**src/rtl/pipe_pkg.sv**
```systemverilog
// Shared definitions for the elastic pipeline register and its skid stages.
// Holds the depth limit, the NOP control template and the occupancy width helper.
package pipe_pkg;

    localparam int PIPE_MAX_DEPTH = 4;
    localparam int PIPE_CTRL_W    = 16;

    // Control bundle as seen by instantiating stages; all zeros is a NOP.
    typedef logic [PIPE_CTRL_W-1:0] ctrl_nop_t;
    localparam ctrl_nop_t CTRL_NOP = '0;

    // Counter must represent 0..2*depth inclusive.
    function automatic int occ_width(input int depth);
        int n;
        n = 2 * depth + 1;
        return (n <= 2) ? 1 : $clog2(n);
    endfunction

endpackage

```
**src/rtl/pipe_skid_stage.sv**
```systemverilog
// One elastic stage: a main entry driving the output plus a skid entry that
// absorbs the beat accepted while main is stalled, so in_ready is registered.
module pipe_skid_stage #(
    parameter int DATA_W = 32,
    parameter int CTRL_W = 16
) (
    input  logic              clk,
    input  logic              reset,
    input  logic              flush,
    input  logic              in_valid,
    input  logic [DATA_W-1:0] in_data,
    input  logic [CTRL_W-1:0] in_ctrl,
    output logic              in_ready,
    output logic              out_valid,
    output logic [DATA_W-1:0] out_data,
    output logic [CTRL_W-1:0] out_ctrl,
    input  logic              out_ready
);

    typedef struct packed {
        logic              v;
        logic [DATA_W-1:0] data;
        logic [CTRL_W-1:0] ctrl;
    } entry_t;

    entry_t main_q, main_d;
    entry_t skid_q, skid_d;
    logic   in_fire;
    logic   out_fire;

    assign in_ready  = ~skid_q.v;
    assign in_fire   = in_valid & ~skid_q.v;
    assign out_fire  = main_q.v & out_ready;
    assign out_valid = main_q.v;
    assign out_data  = main_q.data;
    assign out_ctrl  = main_q.ctrl;

    always_comb begin
        main_d = main_q;
        skid_d = skid_q;
        if (!main_q.v || out_fire) begin
            // A valid skid implies in_ready was low, so no new beat competes here.
            if (skid_q.v) begin
                main_d   = skid_q;
                skid_d.v = 1'b0;
            end else if (in_fire) begin
                main_d = '{v: 1'b1, data: in_data, ctrl: in_ctrl};
            end else begin
                main_d.v = 1'b0;
            end
        end else if (in_fire) begin
            skid_d = '{v: 1'b1, data: in_data, ctrl: in_ctrl};
        end
    end

    always_ff @(posedge clk) begin
        if (reset || flush) begin
            main_q <= '0;
            skid_q <= '0;
        end else begin
            main_q <= main_d;
            skid_q <= skid_d;
        end
    end

endmodule

```
**src/rtl/elastic_pipe_reg.sv**
```systemverilog
// DEPTH chained skid stages carrying payload + control, with synchronous flush
// and a count of beats currently held anywhere in the chain.
module elastic_pipe_reg
    import pipe_pkg::*;
#(
    parameter int DATA_W = 32,
    parameter int CTRL_W = 16,
    parameter int DEPTH  = 1,
    parameter int OCC_W  = occ_width(DEPTH)
) (
    input  logic              clk,
    input  logic              reset,
    input  logic              flush,
    input  logic              in_valid,
    input  logic [DATA_W-1:0] in_data,
    input  logic [CTRL_W-1:0] in_ctrl,
    output logic              in_ready,
    output logic              out_valid,
    output logic [DATA_W-1:0] out_data,
    output logic [CTRL_W-1:0] out_ctrl,
    input  logic              out_ready,
    output logic [OCC_W-1:0]  occupancy
);

    if (DEPTH < 1 || DEPTH > PIPE_MAX_DEPTH) begin : g_bad_depth
        $error("elastic_pipe_reg: DEPTH must be within 1..PIPE_MAX_DEPTH");
    end

    // Link k sits between stage k-1 and stage k; link 0 is the block input.
    logic [DEPTH:0]             vld;
    logic [DEPTH:0]             rdy;
    logic [DEPTH:0][DATA_W-1:0] dat;
    logic [DEPTH:0][CTRL_W-1:0] ctl;

    assign vld[0]     = in_valid;
    assign dat[0]     = in_data;
    assign ctl[0]     = in_ctrl;
    assign in_ready   = rdy[0];
    assign out_valid  = vld[DEPTH];
    assign out_data   = dat[DEPTH];
    assign out_ctrl   = ctl[DEPTH];
    assign rdy[DEPTH] = out_ready;

    for (genvar g = 0; g < DEPTH; g++) begin : g_stage
        pipe_skid_stage #(
            .DATA_W (DATA_W),
            .CTRL_W (CTRL_W)
        ) u_stage (
            .clk       (clk),
            .reset     (reset),
            .flush     (flush),
            .in_valid  (vld[g]),
            .in_data   (dat[g]),
            .in_ctrl   (ctl[g]),
            .in_ready  (rdy[g]),
            .out_valid (vld[g+1]),
            .out_data  (dat[g+1]),
            .out_ctrl  (ctl[g+1]),
            .out_ready (rdy[g+1])
        );
    end

    logic             acc_in;
    logic             acc_out;
    logic [OCC_W-1:0] occ_q, occ_d;

    assign acc_in    = in_valid & rdy[0];
    assign acc_out   = vld[DEPTH] & out_ready;
    assign occupancy = occ_q;

    always_comb begin
        occ_d = occ_q + OCC_W'(acc_in) - OCC_W'(acc_out);
    end

    always_ff @(posedge clk) begin
        if (reset || flush) begin
            occ_q <= '0;
        end else begin
            occ_q <= occ_d;
        end
    end

endmodule

```
**config.mk**
```make
export PLATFORM = asap7
export DESIGN_NAME = elastic_pipe_reg
export DESIGN_NICKNAME = d
export VERILOG_FILES = /design/src/rtl/pipe_pkg.sv /design/src/rtl/pipe_skid_stage.sv /design/src/rtl/elastic_pipe_reg.sv
export SDC_FILE = /design/constraint.sdc
export NUM_CORES = 1
export LEC_CHECK = 0
export BUFFER_PORTS_ARGS = -buffer_cell BUFx2_ASAP7_75t_R
export CAP_MARGIN = 0
export CORE_ASPECT_RATIO = 0.7
export CORE_MARGIN = 1
export CORE_UTILIZATION = 55
export CORNER = BC
export CTS_CLUSTER_SIZE = 12
export DETAILED_ROUTE_END_ITERATION = 10
export PLACE_DENSITY = 0.81
export SLEW_MARGIN = 20
export SYNTH_ARGS = -nofsm -noshare
export SYNTH_HDL_FRONTEND = slang
export SYNTH_SLANG_ARGS = --single-unit
export TNS_END_PERCENT = 100
```
**constraint.sdc**
```tcl
# times in ps, capacitances in fF
create_clock -name clk -period 190 [get_ports clk]
set_input_delay 38 -clock clk [delete_from_list [all_inputs] [get_ports clk]]
set_output_delay 38 -clock clk [all_outputs]
set_load 10 [all_outputs]
```
==> results of run 1 <==
-- final timing paths --
check / startpoint / slack (ps) / to / depth (start not counted)
hold reg to reg: g_stage[0].u_stage.out_data[3]$_SDFFE_PP0P_ / 57 / g_stage[0].u_stage.out_data[3]$_SDFFE_PP0P_ / 2
setup reg to reg: g_stage[0].u_stage.skid_q[48]$_SDFFE_PP0P_ / 4 / occupancy[1]$_SDFF_PP0_ / 7
setup / recovery: g_stage[0].u_stage.skid_q[48]$_SDFFE_PP0P_ / 4 / occupancy[1]$_SDFF_PP0_ / 7
hold / removal: reset / 8 / occupancy[1]$_SDFF_PP0_ / 3
-- per-stage QoR --
step                      power [mW]  setup TNS [ps]  setup WS [ps]  hold slack (ps)
final                           1.58               0           3.79             7.50
after global routing            1.61          -0.257         -0.257             5.00
after detailed placement        1.11               0           18.0             46.9
after global placement          1.11               0           19.6             46.7
after CTS                       1.58               0           2.80             6.22
after floorplan                 1.05               0          0.772             33.3
-- state kept, by name, summed over array words and instances (netlist names) --
register                   cells
g_stage.u_stage.skid_q        49
g_stage.u_stage.out_data      32
g_stage.u_stage.out_ctrl      16
occupancy                      2
g_stage.u_stage.out_valid      1
-- worst min-delay path, stage by stage --
cell	delay [ps]
BUFx2	12
AOI211x1	7
BUFx2	12
-- layer usage --
layer,track usage (%),vias up
M7,0,-
M5,2.66,0
M1,-,1858
M3,15.8,292
M6,0,0
M2,21.1,2448
M4,4.28,57
-- kinds of logic (layout without fill, tap and decap cells) --
group	after synthesis	count (layout)	share of synthesized area, %
compound gates	152	152	24.8
buf+inv	95	193	9.92
simple gates	155	155	20.9
flops	100	100	44.4
-- cell type report --
type / count / area (µm²) / share of cell area, %
Tap cell: 66 / 1.92 / 2.52
Timing Repair Buffer: 126 / 10.9 / 14.3
Sequential cell: 100 / 29.2 / 38.2
Clock buffer: 14 / 1.85 / 2.43
Inverter: 53 / 2.32 / 3.04
Multi-Input combinational cell: 307 / 30.1 / 39.5
-- cells in the mapped netlist --
cell type | count | area (µm²)
OR3x1 | 2 | 0.175
BUFx6f | 7 | 1.02
NOR2x1 | 49 | 4.29
NOR2x2 | 1 | 0.146
OA211x2 | 97 | 11.3
AO21x1 | 50 | 4.37
OAI21x1 | 1 | 0.117
INVx1 | 53 | 2.32
BUFx2 | 20 | 1.46
AOI211x1 | 1 | 0.175
AOI21x1 | 1 | 0.117
OA21x2 | 2 | 0.204
DFFHQNx1 | 100 | 29.2
AND2x4 | 1 | 0.146
AND3x1 | 2 | 0.175
AND4x1 | 1 | 0.102
BUFx4f | 8 | 0.933
NAND2x1 | 98 | 8.57
BUFx12f | 1 | 0.262
BUFx3 | 6 | 0.525
NAND2x2 | 1 | 0.146
-- repair_timing --
| action | in CTS | in global routing |
|---|---|---|
| hold endpoints to repair | 1 | 0 |
| setup buffers | 2 | 1 |
| gates cloned | 1 | 1 |
| resized for setup | 3 | 2 |
| hold buffers | 2 | 0 |
| setup endpoints to repair | 1 | 2 |
| pin swaps | 0 | 0 |
-- power breakdown --
| group | total (mW) | switching [mW] | internal (mW) | leakage (nW) |
|---|---|---|---|---|
| sequential | 0.834 | 0.0176 | 0.816 | 16.5 |
| combinational | 0.246 | 0.149 | 0.0971 | 31.0 |
| clock | 0.496 | 0.252 | 0.245 | 1.54 |
| total | 1.58 | 0.418 | 1.16 | 49.0 |
-- placed cells by master (no fill, tap or decap), drive strengths merged --
master | netlist | final
OA21 | 2 | 2
DFFHQN | 100 | 100
AND3 | 2 | 2
AND2 | 1 | 1
NOR2 | 50 | 50
INV | 53 | 53
OA211 | 97 | 97
AOI21 | 1 | 1
BUF | 42 | 140
OR3 | 2 | 2
AOI211 | 1 | 1
AO21 | 50 | 50
NAND2 | 99 | 99
AND4 | 1 | 1
OAI21 | 1 | 1
==> flow_metrics.env, run 1 <==
export IMPL_outcome="finished, final reports clean"
export IMPL_drive_gt1_share_pct=40.8
export IMPL_final_util_pct=65.8
export IMPL_design_area_um2=76.3
export IMPL_wl_m4_um=142
export IMPL_netlist_instances=502
export IMPL_slowest_stage="DFFHQNx2"
export IMPL_antenna_left=0
export IMPL_ir_drop_uv=5720
export IMPL_post_dp_cell_area_um2=73.1
export IMPL_hold_path_class="in2reg"
export IMPL_grt_pass1_vias=4370
export IMPL_grt_max_degree=43
export IMPL_finalCritPeriodShare_pct=98.0
export IMPL_yosys_warnings=1
export IMPL_grt_pass1_wl_um=1980
export IMPL_synthesis_area_um2=65.7
export IMPL_dieWidth_um=15.1
export IMPL_syn_area_per_cell_um2=0.131
export IMPL_nets=650
export IMPL_fin_worst_skew_ps=2.95
export IMPL_ys_seq_elements=100
export IMPL_antenna_cells=0
export IMPL_fmax_mhz=5370
export IMPL_numCtsBuffers=9
export IMPL_top_layer="M5"
export IMPL_drtIter0Drc=128
export IMPL_crit_chain="BUFx3 -> BUFx3 -> NAND2x2 -> AND4x1 -> OR3x1 -> AOI211x1 -> BUFx2"
export IMPL_total_leakage_power_nw=49.0
export IMPL_dieHeight_um=11.1
export IMPL_powerDensity_nw_per_um2=20700
export IMPL_grtUsageTotal_pct=8.91
export IMPL_clock_sinks=100
export IMPL_slew_headroom_pct=78.1
export IMPL_die_area_um2=168
export IMPL_fill_cells=598
export IMPL_start_kind="flip-flop"
export IMPL_hpwl_um=822
export IMPL_io_buffers=104
export IMPL_fin_cells=666
export IMPL_wl_per_cell_um=1.82
export IMPL_via_per_inst=6.99
export IMPL_cts_htree_levels=3
export IMPL_critical_path_class="reg2reg"
export IMPL_wl_m3_um=515
export IMPL_path_buf_inv=3
export IMPL_clk_path_buf_depth=2
export IMPL_dp_cells=645
export IMPL_drt_drc_violations_left=0
export IMPL_maxSlewViolCount=0
export IMPL_clkTransAtPathRegs_ps=20
export IMPL_arrival_ps=236
export IMPL_cts_root_buffer="BUFx4"
export IMPL_finalSetupViolCount=0
export IMPL_synthesis_nets=555
export IMPL_gp_congestion=0.582
export IMPL_cpMostUsedCell="BUFx3"
export IMPL_ys_types=21
export IMPL_critical_path_top_delay_family="buffers and inverters"
export IMPL_grt_overflow=0
export IMPL_cts_tree="built"
export IMPL_crit_required_ps=240
export IMPL_period_minus_slack_ps=186
export IMPL_routed_wl_um=1210
export IMPL_fp_coreArea_um2=116
export IMPL_crit_fanout=14
export IMPL_areaGrowthSynthToFinish_pct=16.1
export IMPL_vias=4655
export IMPL_first_pass_iters=4
export IMPL_rows=33
export IMPL_hold_violations=0
export IMPL_initial_utilization_pct=56.7
export IMPL_wl_m2_um=509
export IMPL_cap_violations=0
export IMPL_clk_latency_ps=48
export IMPL_ios=105
export IMPL_tightest_slew_ps=70.1
export IMPL_slowest_delay_ps=53
export IMPL_end_kind="flip-flop"
export IMPL_synth_seq_area_share_pct=44.4
Note: power is estimated with default switching activity, not from simulation.
==> inputs of run 2 (changes only) <==
--- a/config.mk
+++ b/config.mk
@@ -5,12 +5,14 @@
 export SDC_FILE = /design/constraint.sdc
 export NUM_CORES = 1
 export LEC_CHECK = 0
+export ABC_CLOCK_PERIOD_IN_PS = 190
 export BUFFER_PORTS_ARGS = -buffer_cell BUFx2_ASAP7_75t_R
 export CAP_MARGIN = 0
 export CORE_ASPECT_RATIO = 0.7
 export CORE_MARGIN = 1
 export CORE_UTILIZATION = 55
 export CORNER = BC
+export CTS_BUF_LIST = BUFx4_ASAP7_75t_R
 export CTS_CLUSTER_SIZE = 12
 export DETAILED_ROUTE_END_ITERATION = 10
 export PLACE_DENSITY = 0.81
==> flow_metrics.env, run 2 (synthesized netlist as in run 1, its figures left out) <==
export IMPL_outcome="finished, final reports clean"
export IMPL_grt_pass1_vias=4365
export IMPL_ff2ff_setup_slack_ps=3
export IMPL_antenna_cells=0
export IMPL_cts_htree_levels=3
export IMPL_grtUsageTotal_pct=8.92
export IMPL_numCtsBuffers=9
export IMPL_finalSetupViolCount=0
export IMPL_layout_commonest_cell="BUFx2"
export IMPL_ir_drop_uv=5660
export IMPL_dieHeight_um=11.1
export IMPL_drive_gt1_share_pct=41.0
export IMPL_dp_cells=645
export IMPL_drtIter0Drc=135
export IMPL_drt_drc_violations_left=0
export IMPL_period_minus_slack_ps=187
export IMPL_final_cell_mix="105 x BUFx2, 98 x DFFHQNx1, 97 x NAND2x1, 97 x OA211x2, 53 x INVx1"
export IMPL_hpwl_um=822
export IMPL_vias=4615
export IMPL_clock_sinks=100
export IMPL_hold_violations=0
export IMPL_place_ws_ps=18.0
export IMPL_finalCritPeriodShare_pct=98.2
export IMPL_reg2reg_depth=7
export IMPL_sw_frac_of_total_pct=28.3
export IMPL_ios=105
export IMPL_cellInternalPower_mw=1.06
export IMPL_cts_tree="built"
export IMPL_fin_cells=666
export IMPL_crit_fanout=14
export IMPL_end_kind="flip-flop"
export IMPL_tightest_slew_ps=70.7
export IMPL_p_comb_share_pct=16.6
export IMPL_io_buffers=104
export IMPL_r2r_end="occupancy[1]$_SDFF_PP0_"
export IMPL_final_util_pct=65.3
export IMPL_rows=33
export IMPL_gp_congestion=0.582
export IMPL_largest_register="g_stage.u_stage.skid_q"
export IMPL_areaGrowthSynthToFinish_pct=15.3
export IMPL_clk_path_buf_depth=2
export IMPL_first_pass_iters=4
export IMPL_fill_cells=599
export IMPL_slew_headroom_pct=77.9
export IMPL_largest_reg_flops=49
export IMPL_grt_pass1_wl_um=1980
export IMPL_power_switching_mw=0.418
export IMPL_critical_path_class="reg2reg"
export IMPL_grt_max_degree=43
export IMPL_clk_latency_ps=49
export IMPL_arrival_ps=236
export IMPL_finalPower_mw=1.48
export IMPL_routed_wl_um=1210
export IMPL_start_kind="flip-flop"
export IMPL_wl_per_cell_um=1.81
export IMPL_crit_required_ps=240
export IMPL_dieWidth_um=15.1
export IMPL_die_area_um2=168
export IMPL_powerDensity_nw_per_um2=19500
export IMPL_via_per_inst=6.93
export IMPL_fp_coreArea_um2=116
export IMPL_fmax_mhz=5360
export IMPL_grt_overflow=0
export IMPL_antenna_left=0
export IMPL_cts_root_buffer="BUFx4"
export IMPL_endpoint="occupancy[1]$_SDFF_PP0_"
export IMPL_cap_violations=0
export IMPL_seqPwrFrac_pct=56.5
export IMPL_maxSlewViolCount=0
export IMPL_clkTransAtPathRegs_ps=20
export IMPL_p_clk_share_pct=26.9
export IMPL_nets=650
export IMPL_total_leakage_power_nw=48.5
export IMPL_hold_path_class="in2reg"
export IMPL_finalSetupTns_ps=0
export IMPL_initial_utilization_pct=56.7
export IMPL_crit_start="g_stage[0].u_stage.skid_q[48]$_SDFFE_PP0P_"
export IMPL_r2r_start="g_stage[0].u_stage.skid_q[48]$_SDFFE_PP0P_"
export IMPL_fin_ws_ps=3.36
export IMPL_fin_worst_skew_ps=2.71
-- run 2: final cells by class --
cell class              instances  area [µm²]  area share, %
inverters                      53        2.32           3.06
clock inverters                 3       0.204          0.269
repair buffers                126        10.9           14.4
well taps                      66        1.92           2.54
clock buffers                  11        1.12           1.48
flip-flops and latches        100        29.2           38.5
multi-input cells             307        30.1           39.8
-- run 2: worst max-delay path, cell delays in order (launching register included) --
cell and delay (ps):
DFFHQNx2 53, BUFx3 21, BUFx3 25, NAND2x2 17, AND4x1 27, OR3x1 15
AOI211x1 12, BUFx2 16
-- run 2: repair_timing --
| item | 4_1_cts | 5_1_grt |
|---|---|---|
| hold endpoints to repair | 1 | 0 |
| hold buffers | 2 | 0 |
| setup buffers | 2 | 1 |
| cloned | 1 | 1 |
| gates resized for setup | 3 | 3 |
| setup endpoints to repair | 1 | 3 |
-- run 2: worst min-delay path by stage --
stage / from / endpoint / slack (ps) / depth (start not counted)
finish: reset / occupancy[1]$_SDFF_PP0_ / 8 / 3
global route: in_ctrl[6] / g_stage[0].u_stage.skid_q[6]$_SDFFE_PP0P_ / 5 / 2
CTS: reset / occupancy[1]$_SDFF_PP0_ / 6 / 3
floorplan: flush / occupancy[1]$_SDFF_PP0_ / 33 / 1
global placement: flush / occupancy[1]$_SDFF_PP0_ / 47 / 2
detailed placement: flush / occupancy[1]$_SDFF_PP0_ / 47 / 2
-- run 2: routing by layer --
metal | routed length (µm) | track usage (%) | vias up
M5 | 51 | 2.96 | 0
M2 | 499 | 21.2 | 2402
M6 | 0 | 0 | 0
M1 | - | - | 1858
M7 | 0 | 0 | -
M3 | 512 | 15.7 | 292
M4 | 145 | 4.00 | 63
-- run 2: through the flow --
| stage | area, µm² | hold WS, ps |
|---|---|---|
| after CTS | 75.2 | 6.23 |
| after global placement | 73.1 | 46.7 |
| after detailed placement | 73.1 | 46.9 |
| final | 75.8 | 7.78 |
| after floorplan | 65.7 | 33.3 |
| after global routing | 75.8 | 5.10 |
-- run 2: power by group through the flow --
stage / logic, mW / registers (mW) / clock network, mW
2_1_floorplan: 0.192 / 0.863 / 0
3_3_place_gp: 0.241 / 0.865 / 0
3_5_place_dp: 0.243 / 0.865 / 0
4_1_cts: 0.246 / 0.834 / 0.402
5_1_grt: 0.256 / 0.835 / 0.422
6_report: 0.246 / 0.834 / 0.397
